[src/rtl/dht_pkg.sv]
// Shared types and constants for the DHT11 single-wire reader and the
// control stage that consumes its 40-bit frame.
package dht_pkg;

    // Reader FSM states; exported on the debug port of dht11_reader.
    typedef enum logic [3:0] {
        ST_IDLE      = 4'd0,
        ST_START_LOW = 4'd1,
        ST_RELEASE   = 4'd2,
        ST_RESP_LOW  = 4'd3,
        ST_RESP_HIGH = 4'd4,
        ST_BIT_LOW   = 4'd5,
        ST_BIT_HIGH  = 4'd6,
        ST_CHECK     = 4'd7,
        ST_DONE      = 4'd8
    } state_t;

    // Frame layout, MSB first: {RH int, RH dec, T int, T dec, checksum}.
    localparam int FRAME_BITS = 40;
    localparam int RH_INT_MSB = 39;
    localparam int RH_INT_LSB = 32;
    localparam int T_INT_MSB  = 23;
    localparam int T_INT_LSB  = 16;
    localparam int CSUM_MSB   = 7;
    localparam int CSUM_LSB   = 0;

    // Width of the microsecond phase counter.
    localparam int US_CNT_W = 15;

    // Default timing, in microseconds.
    localparam int DEF_START_LOW_US   = 18000;
    localparam int DEF_TIMEOUT_US     = 100;
    localparam int DEF_BIT1_THRESH_US = 40;

    // Modulo-256 sum of the four payload bytes.
    function automatic logic [7:0] frame_csum(input logic [FRAME_BITS-1:0] f);
        logic [7:0] s;
        s = f[39:32] + f[31:24] + f[23:16] + f[15:8];
        return s;
    endfunction

endpackage

[src/rtl/dht11_reader_us_tick.sv]
// Free-running divider that emits a one-cycle strobe every DIV clocks.
// With DIV = 1 the strobe is permanently high.
module us_tick #(
    parameter int DIV = 50
) (
    input  logic clk,
    input  logic rst,
    output logic tick
);

    localparam int CW = (DIV > 1) ? $clog2(DIV) : 1;

    logic [CW-1:0] cnt;

    assign tick = (cnt == CW'(DIV - 1));

    // Divider counter: wraps to zero on the strobe cycle.
    always_ff @(posedge clk or posedge rst) begin
        if (rst) begin
            cnt <= '0;
        end else if (tick) begin
            cnt <= '0;
        end else begin
            cnt <= cnt + 1'b1;
        end
    end

endmodule

[src/rtl/dht11_reader.sv]
// DHT11 single-wire reader: issues the host start pulse, times the sensor
// response and 40 data bits, verifies the checksum and holds the result.
//
// Handshake: start is a request level sampled every clock; it is accepted
// only while busy = 0 (IDLE or DONE). done/error/data are held levels that
// stay valid from the rising edge of done until the next accepted start.
module dht11_reader
    import dht_pkg::*;
#(
    parameter int CLK_FREQ_HZ    = 50_000_000,
    parameter int START_LOW_US   = DEF_START_LOW_US,
    parameter int TIMEOUT_US     = DEF_TIMEOUT_US,
    parameter int BIT1_THRESH_US = DEF_BIT1_THRESH_US
) (
    input  logic                  clk,
    input  logic                  rst,
    input  logic                  start,
    input  logic                  dht_in,
    output logic                  dht_oe,
    output logic                  busy,
    output logic [FRAME_BITS-1:0] data,
    output logic                  done,
    output logic                  error,
    output state_t                dbg_state
);

    localparam int TICK_DIV = CLK_FREQ_HZ / 1_000_000;

    state_t                state;
    logic [US_CNT_W-1:0]   us_cnt;
    logic [US_CNT_W:0]     us_now;
    logic [FRAME_BITS-1:0] shreg;
    logic [5:0]            bit_cnt;
    logic                  tick;
    logic                  sync_1, sync_2, sync_prev;
    logic                  fall, rise;
    logic                  wait_fall, wait_rise, sensor_phase, edge_hit;
    logic                  timed_out, bit_val;

    us_tick #(
        .DIV(TICK_DIV)
    ) u_tick (
        .clk (clk),
        .rst (rst),
        .tick(tick)
    );

    // Two-flop synchronizer plus one history flop for edge detection;
    // the idle line is pulled up, so everything resets high.
    always_ff @(posedge clk or posedge rst) begin
        if (rst) begin
            sync_1    <= 1'b1;
            sync_2    <= 1'b1;
            sync_prev <= 1'b1;
        end else begin
            sync_1    <= dht_in;
            sync_2    <= sync_1;
            sync_prev <= sync_2;
        end
    end

    assign fall = sync_prev & ~sync_2;
    assign rise = ~sync_prev & sync_2;

    // Elapsed microseconds in the current phase, counting a tick that
    // lands on this very cycle so a phase of N us reads exactly N.
    assign us_now    = {1'b0, us_cnt} + {{US_CNT_W{1'b0}}, tick};
    assign timed_out = (us_now >= 16'(TIMEOUT_US));
    assign bit_val   = (us_now > 16'(BIT1_THRESH_US));

    // Which line edge ends the current sensor-driven phase.
    always_comb begin
        wait_fall = 1'b0;
        wait_rise = 1'b0;
        case (state)
            ST_RELEASE, ST_RESP_HIGH, ST_BIT_HIGH: wait_fall = 1'b1;
            ST_RESP_LOW, ST_BIT_LOW:               wait_rise = 1'b1;
            default: ;
        endcase
        sensor_phase = wait_fall | wait_rise;
        edge_hit     = (wait_fall & fall) | (wait_rise & rise);
    end

    // Main FSM with registered outputs; any state change clears the us counter.
    always_ff @(posedge clk or posedge rst) begin
        if (rst) begin
            state   <= ST_IDLE;
            us_cnt  <= '0;
            dht_oe  <= 1'b0;
            busy    <= 1'b0;
            done    <= 1'b0;
            error   <= 1'b0;
            data    <= '0;
            shreg   <= '0;
            bit_cnt <= '0;
        end else begin
            if (tick && us_cnt != '1) begin
                us_cnt <= us_cnt + 1'b1;
            end

            case (state)
                ST_IDLE, ST_DONE: begin
                    if (start) begin
                        state   <= ST_START_LOW;
                        us_cnt  <= '0;
                        dht_oe  <= 1'b1;
                        busy    <= 1'b1;
                        done    <= 1'b0;
                        error   <= 1'b0;
                        shreg   <= '0;
                        bit_cnt <= '0;
                    end
                end
                ST_START_LOW: begin
                    if (us_now >= 16'(START_LOW_US)) begin
                        state  <= ST_RELEASE;
                        us_cnt <= '0;
                        dht_oe <= 1'b0;
                    end
                end
                ST_RELEASE: begin
                    if (edge_hit) begin
                        state  <= ST_RESP_LOW;
                        us_cnt <= '0;
                    end
                end
                ST_RESP_LOW: begin
                    if (edge_hit) begin
                        state  <= ST_RESP_HIGH;
                        us_cnt <= '0;
                    end
                end
                ST_RESP_HIGH: begin
                    if (edge_hit) begin
                        state  <= ST_BIT_LOW;
                        us_cnt <= '0;
                    end
                end
                ST_BIT_LOW: begin
                    if (edge_hit) begin
                        state  <= ST_BIT_HIGH;
                        us_cnt <= '0;
                    end
                end
                ST_BIT_HIGH: begin
                    if (edge_hit) begin
                        shreg   <= {shreg[FRAME_BITS-2:0], bit_val};
                        bit_cnt <= bit_cnt + 1'b1;
                        us_cnt  <= '0;
                        if (bit_cnt == 6'(FRAME_BITS - 1)) begin
                            state <= ST_CHECK;
                        end else begin
                            state <= ST_BIT_LOW;
                        end
                    end
                end
                ST_CHECK: begin
                    state  <= ST_DONE;
                    us_cnt <= '0;
                    data   <= shreg;
                    error  <= (frame_csum(shreg) != shreg[CSUM_MSB:CSUM_LSB]);
                    done   <= 1'b1;
                    busy   <= 1'b0;
                end
                default: begin
                    state  <= ST_IDLE;
                    us_cnt <= '0;
                end
            endcase

            // A sensor phase that overruns ends the transaction with no data.
            if (sensor_phase && !edge_hit && timed_out) begin
                state  <= ST_DONE;
                us_cnt <= '0;
                data   <= '0;
                error  <= 1'b1;
                done   <= 1'b1;
                busy   <= 1'b0;
            end
        end
    end

    assign dbg_state = state;

endmodule

[config.mk]
export PLATFORM = ihp-sg13g2
export DESIGN_NAME = dht11_reader
export DESIGN_NICKNAME = d
export VERILOG_FILES = /design/src/rtl/dht_pkg.sv /design/src/rtl/dht11_reader_us_tick.sv /design/src/rtl/dht11_reader.sv
export SDC_FILE = /design/constraint.sdc
export NUM_CORES = 1
export LEC_CHECK = 0
export BUFFER_PORTS_ARGS = -buffer_cell sg13g2_buf_2
export CORE_MARGIN = 24
export CORE_UTILIZATION = 35
export CTS_CLUSTER_SIZE = 4
export DETAILED_ROUTE_END_ITERATION = 10
export GPL_ROUTABILITY_DRIVEN = 1
export PLACE_DENSITY_LB_ADDON = 0.1
export SLEW_MARGIN = 20
export SYNTH_ARGS = -nofsm -noshare
export SYNTH_HDL_FRONTEND = slang
export SYNTH_SLANG_ARGS = --single-unit
export TNS_END_PERCENT = 30
[constraint.sdc]
create_clock -name clk -period 7.35 [get_ports clk]
set_input_delay 1.47 -clock clk [delete_from_list [all_inputs] [get_ports clk]]
set_output_delay 1.47 -clock clk [all_outputs]
set_load 0.01 [all_outputs]
==> out/results.tsv, run 1 <==
stage	metric	value	unit
floorplanning	dieWidth	231	um
worst_setup_path	start_kind	input pin	
timing	worst_pin_slew	0.496	ns
floorplanning	die_area	0.0532	mm^2
power	p_per_area	167	mW/mm^2
global_routing	grt_max_degree	17	
timing	fmaxAchievable	365	MHz
floorplanning	core	0.0324	mm^2
global_routing	first_global_vias	5567	
yosys	ys_seq_area_share	49.5	%
clocking	cts.path.max_buffers	3	
timing	fin_hold_ws	0.191	ns
yosys	syn-instance-count	766	
global_routing	grt_usage	5.79	%
power	vdd_ir_drop_max	2.64	mV
clocking	clk_pin_slew	0.02	ns
power	power.static_leakage	1240	nW
worst_setup_path	timing.rr.start	u_tick.cnt[1]	
timing	fin_skew	0.00602	ns
route	drcViolationCount	0	
global_routing	grt_pass1_wl	36800	um
worst_setup_path	crit_type	in -> async	
clocking	root_buffer	buf_8	
clocking	clkLatencyLatePin	0.37	ns
timing	drv_fanout	1	
route	wl_per_cell	26.1	um
global_routing	overflow	0	
timing	fin_crit	2.74	ns
route	vias	5432	
layout	drive_above_1_share	11.8	%
worst_setup_path	r2r_cells	11	
yosys	syn_area_per_cell	15.3	um^2
min_path	min_path_type	reg -> reg	
layout	diodes	0	
worst_setup_path	required	7.53	ns
layout	seqCellArea	0.00578	mm^2
timing	setup_viol	0	
route	first_iter_violations	212	
job	cap_violations	0	
yosys	syn-num-nets	770	
worst_setup_path	crit_slowest_cell	buf_1	
timing	hold_viol	0	
worst_setup_path	cp_slowest_stage_delay	0.25	ns
placed_design	io_buffers	51	
yosys	yosys_warnings	1	
timing	drv_slew	0	
timing	post-route-period-util	37.3	%
worst_setup_path	worstPathCellList	buf_2, inv_1, buf_1, buf_1, buf_1, buf_1, buf_1, buf_1	
yosys	ys_ff_latch	118	
worst_setup_path	path_common_cell	buf_1	
clocking	numCtsBuffers	49	
yosys	syn_area	0.0117	mm^2
floorplanning	ios	52	
worst_setup_path	endpoint	us_cnt[4]	
worst_setup_path	rrSetupSlack	4.79	ns
layout	fin_nets	870	
yosys	yosysTopAreaCell	dfrbpq_1	
clocking	postCtsSetupRepairBufs	0	
run_status	violations	max-fanout violations	
timing	tns	0	ns
timing	rsz0062_at_grt	no	
yosys	synth.top_cell.area_share	49.5	%
layout	multiInputGateArea	0.00509	mm^2
worst_setup_path	crit_path_start	rst	
route	dr.pass1.iters	4	
worst_setup_path	cp_max_fo	8	
yosys	synth_area_leaders	dfrbpq_1 (49%), nand2_1 (7.8%), a21oi_1 (5.7%)	
placed_design	hpwl	17400	um
clocking	cts.hold.buffers_added	0	
worst_setup_path	critical_path_arrival	2.92	ns
timing	slew_headroom	80.2	%
placed_design	place_congestion	0.475	
worst_setup_path	cp-end-kind	asynchronous set/reset pin	
clocking	htree_levels	5	
route	drt-total-wl	22800	um
global_routing	antenna_found_initial	0	
clocking	clock_sinks	118	
clocking	cts_tree	built	
layout	area_delta_synth_final	16.6	%
run_status	status	finished with violations	
worst_setup_path	r2r-end	data[14]	
floorplanning	num_rows	47	
floorplanning	taps	0	
yosys	ys_types	32	
floorplanning	die_h	231	um
clocking	cts_resized	0	
layout	n_fill_cell	2023	
route	drt-vias-per-instance	6.22	
route	ant_nets	0	
floorplanning	start_util	36.1	%
-- through the flow --
step | total power, W | cell area (um^2) | cells | worst slack [ns] | utilization (%)
after global routing | 0.00237 | 13600 | 874 | 4.45 | 42.0
after floorplan | 0.00125 | 11700 | 766 | 3.65 | -
after detailed placement | 0.00138 | 12100 | 815 | 4.21 | 37.2
after global placement | 0.00138 | 12100 | 815 | 4.25 | 37.2
after CTS | 0.00230 | 13600 | 874 | 4.59 | 42.0
final | 0.00228 | 13600 | 874 | 4.61 | 42.0
-- layout by cell type (no fill, tap or decap) --
cell	count
dfrbpq_1	118
a21oi_1	73
nand4_1	10
a21o_1	5
nand2_1	125
nor4_1	8
nor3_1	17
mux2_1	5
nor2_1	38
o21ai_1	65
buf_2	51
nand3_1	52
buf_16	16
and3_1	8
xor2_1	8
nor4_2	1
xnor2_1	41
a21oi_2	1
a22oi_1	6
or2_1	13
inv_1	61
buf_8	33
and2_1	15
nand3b_1	4
buf_1	62
or3_1	4
nand2b_1	9
a221oi_1	12
nand2b_2	1
and4_1	3
nor2b_1	6
or4_1	3
-- routing by layer --
layer	GRT usage, %	vias to the layer above	wire [um]
Metal5	0	-	0
Metal4	0.0483	0	337
Metal3	9.19	68	9830
Metal2	14.5	2486	12600
Metal1	-	2878	-
-- power by group --
part / internal (W) / switching [W] / total, W
combinational: 0.000122 / 0.000182 / 0.000304
sequential: 0.00102 / 0.0000425 / 0.00106
clock: 0.000648 / 0.000259 / 0.000907
-- Yosys cell counts, drive strengths merged --
master  instances
or4             3
mux2            5
or3             4
a22oi           6
a221oi         12
nor3           17
and4            3
dfrbpq        118
nand3b          4
and3            8
and2           15
o21ai          65
nand2b         10
xnor2          41
a21oi          74
nor4            9
inv            51
nor2b           6
buf            64
a21o            5
nor2           38
nand2         125
or2            13
xor2            8
nand3          52
nand4          10
-- layout make-up --
type,instances,area share [%]
Timing Repair Buffer,113,6.70
Sequential cell,118,42.4
Clock inverter,10,0.400
Inverter,51,2.04
Clock buffer,49,11.0
Multi-Input combinational cell,533,37.4
-- critical path: cells and delay by family --
kind | cells | cell delay (ns)
buf+inv | 8 | 1.45
-- state kept, by name, indices dropped and copies added (netlist names) --
name        flops
sync_1          1
us_cnt         15
error           1
busy            1
sync_prev       1
shreg          40
u_tick.cnt      6
done            1
bit_cnt         6
sync_2          1
data           40
dht_oe          1
dbg_state       4
-- kinds of logic after synthesis --
kind of cell,Yosys count,synth area share (%)
compound gates,162,13.4
xor+xnor,49,6.09
buf+inv,115,6.94
flops,118,49.5
mux,5,0.776
simple gates,317,23.3
-- worst min path at each step --
stage | startpoint | end | slack (ns) | depth (start not counted)
4_1_cts | sync_1 | sync_2 | 0.19 | 0
6_report | sync_1 | sync_2 | 0.19 | 0
3_3_place_gp | sync_1 | sync_2 | 0.19 | 0
5_1_grt | sync_1 | sync_2 | 0.20 | 0
2_1_floorplan | sync_1 | sync_2 | 0.18 | 0
3_5_place_dp | sync_1 | sync_2 | 0.18 | 0
(Power assumes the default switching activity.)
==> run 2, diff against run 1 <==
==> constraint.sdc (replaced) <==
create_clock -name clk -period 2.4 [get_ports clk]
set_input_delay 0.48 -clock clk [delete_from_list [all_inputs] [get_ports clk]]
set_output_delay 0.48 -clock clk [all_outputs]
set_load 0.01 [all_outputs]
==> out/results.tsv, run 2 (synthesis results as in run 1) <==
stage	metric	value	unit	change
floorplanning	num_rows	47		unchanged
worst_setup_path	crit_type	reg -> reg		was in -> async
clocking	cts_tree	built		unchanged
route	vias	5432		unchanged
clocking	cts.hold.buffers_added	0		unchanged
clocking	clkLatencyLatePin	0.37	ns	about the same
power	power_frac_seq	46.6	%	was 46.8%
timing	slew_headroom	73.5	%	was 80.2%
route	drcViolationCount	0		unchanged
layout	fin_nets	877		was 870
timing	post-route-period-util	88.2	%	
layout	area_delta_synth_final	17.3	%	was 16.6%
power	power.static_leakage	1250	nW	was 1240 nW
timing	hold_viol	0		unchanged
layout	n_fill_cell	2001		was 2023
timing	worst_pin_slew	0.664	ns	was 0.496 ns
power	swShare	21.2	%	about the same
run_status	status	finished with violations		unchanged
clocking	cts.path.max_buffers	3		unchanged
worst_setup_path	rrSetupSlack	0.28	ns	was 4.79 ns
route	ant_nets	0		unchanged
power	p_per_area	509	mW/mm^2	was 167 mW/mm^2
timing	drv_slew	0		unchanged
layout	final_util	42.3	%	was 42.0%
timing	tns	0	ns	unchanged
floorplanning	start_util	36.1	%	unchanged
min_path	min_path_type	reg -> reg		unchanged
layout	reg.largest.list	data: 40 flops, shreg: 40 flops, us_cnt: 15 flops		unchanged
clocking	numCtsBuffers	49		unchanged
power	clkPwrFrac	39.8	%	was 39.9%
clocking	clock_sinks	118		unchanged
power	p_sw	0.00148	W	was 0.000483 W
clocking	cts_resized	0		unchanged
job	cap_violations	0		unchanged
floorplanning	taps	0		unchanged
power	p_int	0.00550	W	was 0.00179 W
power	p_comb_share	13.5	%	was 13.4%
route	first_iter_violations	229		was 212
worst_setup_path	cp-end-kind	register		was asynchronous set/reset pin
global_routing	grt_pass1_wl	37000	um	was 36800 um
placed_design	io_buffers	51		unchanged
clocking	postCtsSetupRepairBufs	0		unchanged
layout	diodes	0		unchanged
clocking	root_buffer	buf_8		unchanged
timing	rsz0062_at_grt	no		unchanged
floorplanning	core	0.0324	mm^2	unchanged
floorplanning	dieWidth	231	um	unchanged
global_routing	grt_usage	5.89	%	was 5.79%
layout	most-common-layout-cells	nand2_1 (125), dfrbpq_1 (118), a21oi_1 (73)		unchanged
layout	final_common_cell	nand2_1		unchanged
worst_setup_path	critical_path_arrival	2.36	ns	was 2.92 ns
worst_setup_path	required	2.65	ns	was 7.53 ns
floorplanning	die_area	0.0532	mm^2	unchanged
placed_design	place_congestion	0.473		was 0.475
timing	fmaxAchievable	473	MHz	
timing	drv_fanout	1		unchanged
worst_setup_path	cp_max_fo	8		unchanged
timing	fin_crit	2.12	ns	
route	drt-total-wl	23400	um	was 22800 um
timing	setup_viol	0		unchanged
run_status	violations	max-fanout violations		unchanged
route	drt-vias-per-instance	6.17		was 6.22
route	dr.pass1.iters	4		unchanged
clocking	clk_pin_slew	0.02	ns	about the same
timing	fin_skew	0.00366	ns	was 0.00602 ns
route	wl_per_cell	26.6	um	was 26.1 um
global_routing	overflow	0		unchanged
floorplanning	die_h	231	um	unchanged
floorplanning	ios	52		unchanged
clocking	htree_levels	5		unchanged
global_routing	antenna_found_initial	0		unchanged
global_routing	grt_max_degree	17		unchanged
global_routing	first_global_vias	5525		was 5567
power	vdd_ir_drop_max	6.45	mV	was 2.64 mV
placed_design	hpwl	18200	um	was 17400 um
layout	drive_above_1_share	13.1	%	was 11.8%
worst_setup_path	start_kind	register		was input pin
## run 2: cell count changes in the layout (fill, tap and decap cells not counted)
cell	previous run	this run
buf_2	51	60
buf_1	62	58
buf_4	0	2
inv_1	61	60
inv_2	0	1
## run 2: final cells by class
cell class	instances	area, um^2	area share, %
clock buffer	49	1500	11.0
clock inverter	10	54.4	0.397
inverter	51	279	2.04
multi-input combinational	533	5090	37.2
sequential	118	5780	42.2
timing repair buffer	120	994	7.25
## run 2: path summary, 6_finish.rpt
check,to,cells after the start,from
setup / recovery,error,11,shreg[27]
hold / removal,sync_2,0,sync_1
setup reg to reg,error,11,shreg[27]
hold reg to reg,sync_2,0,sync_1
max in group asynchronous,shreg[22],5,rst
min in group asynchronous,data[36],3,rst
## run 2: worst max-delay path: stages (launching register included)
cell and delay [ns]:
dfrbpq_1 0.21, buf_1 0.15, a21oi_1 0.09, a221oi_1 0.19, xor2_1 0.22, or2_1 0.19, a21oi_1 0.09, nand3_1 0.26
a22oi_1 0.16, mux2_1 0.19, a221oi_1 0.15, nand3b_1 0.10
## run 2: per-layer routing
layer | vias to the layer above | global-route usage (%) | wire length (um)
Metal5 | - | 0 | 0
Metal4 | 0 | 0.241 | 644
Metal3 | 114 | 9.12 | 9980
Metal2 | 2435 | 14.8 | 12800
Metal1 | 2883 | - | -
## run 2: per-stage QoR
step                worst slack, ns  cell area [um^2]  instances  total power [W]  hold slack (ns)
floorplan                     0.558             11700        766          0.00381            0.184
global placement              0.366             12100        822          0.00425            0.186
detailed placement            0.305             12100        822          0.00427            0.184
CTS                           0.302             13700        881          0.00706            0.190
global route                  0.118             13700        881          0.00729            0.184
finish                        0.284             13700        881          0.00698            0.189
## run 2: power by group through the flow
stage	logic [W]	registers, W	clock network (W)
global route	0.00108	0.00329	0.00292
CTS	0.000988	0.00326	0.00281
detailed placement	0.000986	0.00328	0
finish	0.000946	0.00326	0.00278
global placement	0.000970	0.00328	0
floorplan	0.000503	0.00330	0
==> run 3, diff against run 2 <==
--- a/config.mk
+++ b/config.mk
@@ -7,7 +7,7 @@
 export LEC_CHECK = 0
 export BUFFER_PORTS_ARGS = -buffer_cell sg13g2_buf_2
 export CORE_MARGIN = 24
-export CORE_UTILIZATION = 35
+export CORE_UTILIZATION = 45
 export CTS_CLUSTER_SIZE = 4
 export DETAILED_ROUTE_END_ITERATION = 10
 export GPL_ROUTABILITY_DRIVEN = 1
==> out/results.tsv, run 3 (synthesis results as in run 1) <==
stage	metric	value	unit	change
timing	fin_crit	2.15	ns	was 2.12 ns
clocking	clock_sinks	118		unchanged
floorplanning	start_util	46.9	%	was 36.1%
floorplanning	num_rows	41		was 47
timing	fin_skew	0.0103	ns	was 0.00366 ns
route	first_iter_violations	307		was 229
timing	drv_fanout	1		unchanged
power	total_power	0.00696	W	was 0.00698 W
min_path	min_path_type	reg -> reg		unchanged
global_routing	first_global_vias	5675		was 5525
worst_setup_path	cp_max_fo	8		unchanged
layout	diodes	0		unchanged
timing	fin_hold_ws	0.191	ns	was 0.189 ns
layout	drive_above_1_share	12.6	%	was 13.1%
clocking	root_buffer	buf_8		unchanged
job	cap_violations	0		unchanged
worst_setup_path	r2r-end	error		unchanged
worst_setup_path	cp_top_family	compound AO/OA/AOI/OAI gates		unchanged
global_routing	overflow	0		unchanged
min_path	hp-start	sync_1		unchanged
worst_setup_path	required	2.64	ns	was 2.65 ns
global_routing	grt_max_degree	17		unchanged
timing	post-route-period-util	89.5	%	was 88.2%
route	dr.pass1.iters	4		unchanged
min_path	worstHoldPathCells	0		unchanged
worst_setup_path	critical_path_arrival	2.39	ns	was 2.36 ns
clocking	cts.path.max_buffers	3		unchanged
min_path	whs_endpoint	sync_2		unchanged
layout	area_delta_synth_final	17.1	%	was 17.3%
run_status	status	finished with violations		unchanged
clocking	cts_tree	built		unchanged
timing	rsz0062_at_grt	no		unchanged
layout	final_area	0.0137	mm^2	about the same
worst_setup_path	crit_path_start	shreg[17]		was shreg[27]
floorplanning	die_area	0.0437	mm^2	was 0.0532 mm^2
global_routing	antenna_found_initial	0		unchanged
power	p_per_area	508	mW/mm^2	was 509 mW/mm^2
worst_setup_path	crit_buf_inv	0		was 1
route	drt-total-wl	22700	um	was 23400 um
clocking	cts.hold.buffers_added	0		unchanged
clocking	htree_levels	5		unchanged
timing	hold_viol	0		unchanged
timing	slew_headroom	79.2	%	was 73.5%
floorplanning	die_h	209	um	was 231 um
floorplanning	dieWidth	209	um	was 231 um
timing	worst_pin_slew	0.521	ns	was 0.664 ns
timing	fmaxAchievable	465	MHz	was 473 MHz
route	wl_per_cell	25.8	um	was 26.6 um
worst_setup_path	rrSetupSlack	0.25	ns	was 0.28 ns
run_status	violations	max-fanout violations		unchanged
worst_setup_path	worstPathCellList	xnor2_1, xnor2_1, o21ai_1, a221oi_1, nand4_1, nand3_1, a21oi_1, or4_1, a221oi_1, nand3b_1		was buf_1, a21oi_1, a221oi_1, xor2_1, or2_1, a21oi_1, nand3_1, a22oi_1, mux2_1, a221oi_1, nand3b_1
clocking	numCtsBuffers	49		unchanged
clocking	postCtsSetupRepairBufs	0		unchanged
worst_setup_path	cp-end-kind	register		unchanged
timing	setup_viol	0		unchanged
floorplanning	ios	52		unchanged
power	power.static_leakage	787	nW	was 1250 nW
layout	finalNonFillerCells	881		unchanged
clocking	cts_resized	0		unchanged
global_routing	grt_pass1_wl	36500	um	was 37000 um
clocking	clk_pin_slew	0.02	ns	about the same
route	drt-vias-per-instance	6.30		was 6.17
floorplanning	taps	0		unchanged
placed_design	io_buffers	51		unchanged
clocking	clkLatencyLatePin	0.37	ns	about the same
route	ant_nets	0		unchanged
timing	drv_slew	0		unchanged
layout	reg.largest.list	data: 40 flops, shreg: 40 flops, us_cnt: 15 flops		unchanged
placed_design	placedCellCount	822		unchanged
placed_design	dpl_cell_area	0.0121	mm^2	about the same
worst_setup_path	timing.rr.start	shreg[17]		was shreg[27]
layout	multiInputGateArea	0.00509	mm^2	unchanged
route	drcViolationCount	0		unchanged
global_routing	grt_usage	7.00	%	was 5.89%
worst_setup_path	crit_slowest_cell	a221oi_1		was nand3_1
worst_setup_path	start_kind	register		unchanged
layout	seqCellArea	0.00578	mm^2	unchanged
route	vias	5548		was 5432
power	vdd_ir_drop_max	6.43	mV	was 6.45 mV
worst_setup_path	r2r_cells	10		was 11
timing	tns	0	ns	unchanged
layout	most-common-layout-cells	nand2_1 (125), dfrbpq_1 (118), a21oi_1 (73)		unchanged
placed_design	hpwl	17000	um	was 18200 um
placed_design	place_congestion	0.509		was 0.473
layout	n_fill_cell	1380		was 2001
floorplanning	core	0.0249	mm^2	was 0.0324 mm^2
worst_setup_path	cp_slowest_stage_delay	0.37	ns	was 0.26 ns
layout	final_common_cell	nand2_1		unchanged
layout	fin_nets	877		unchanged
worst_setup_path	crit_type	reg -> reg		unchanged
## run 3: cell count changes in the layout (fill, tap and decap cells not counted)
cell	previous run	this run
buf_1	58	62
buf_2	60	58
buf_4	2	0
## run 3: worst max path at each step
stage | end | slack (ns) | depth (start not counted)
after detailed placement | error | 0.30 | 11
after CTS | error | 0.26 | 11
after floorplan | error | 0.56 | 12
after global routing | error | 0.04 | 11
final | error | 0.25 | 10
after global placement | error | 0.38 | 11
## run 3: per-layer routing
layer	global-route usage (%)	wire length [um]	up-vias
Metal1	-	-	2887
Metal2	16.3	11200	2532
Metal3	12.1	10900	129
Metal4	0	594	0
Metal5	0	0	-
## run 3: report_power, final
part	internal, W	switching [W]
clock network	0.00198	0.000775
registers	0.00313	0.000136
logic	0.000379	0.000551
## run 3: metrics by stage
step	utilization (%)	setup WS, ns
2_1_floorplan	-	0.558
3_3_place_gp	48.7	0.382
3_5_place_dp	48.7	0.300
4_1_cts	54.9	0.257
5_1_grt	54.9	0.0404
6_report	54.9	0.251
## run 3: area by class of cell
cell class / instances / share of cell area (%)
clock inverter: 10 / 0.398
multi-input combinational: 533 / 37.2
timing repair buffer: 120 / 7.13
clock buffer: 49 / 11.0
inverter: 51 / 2.04
sequential: 118 / 42.2
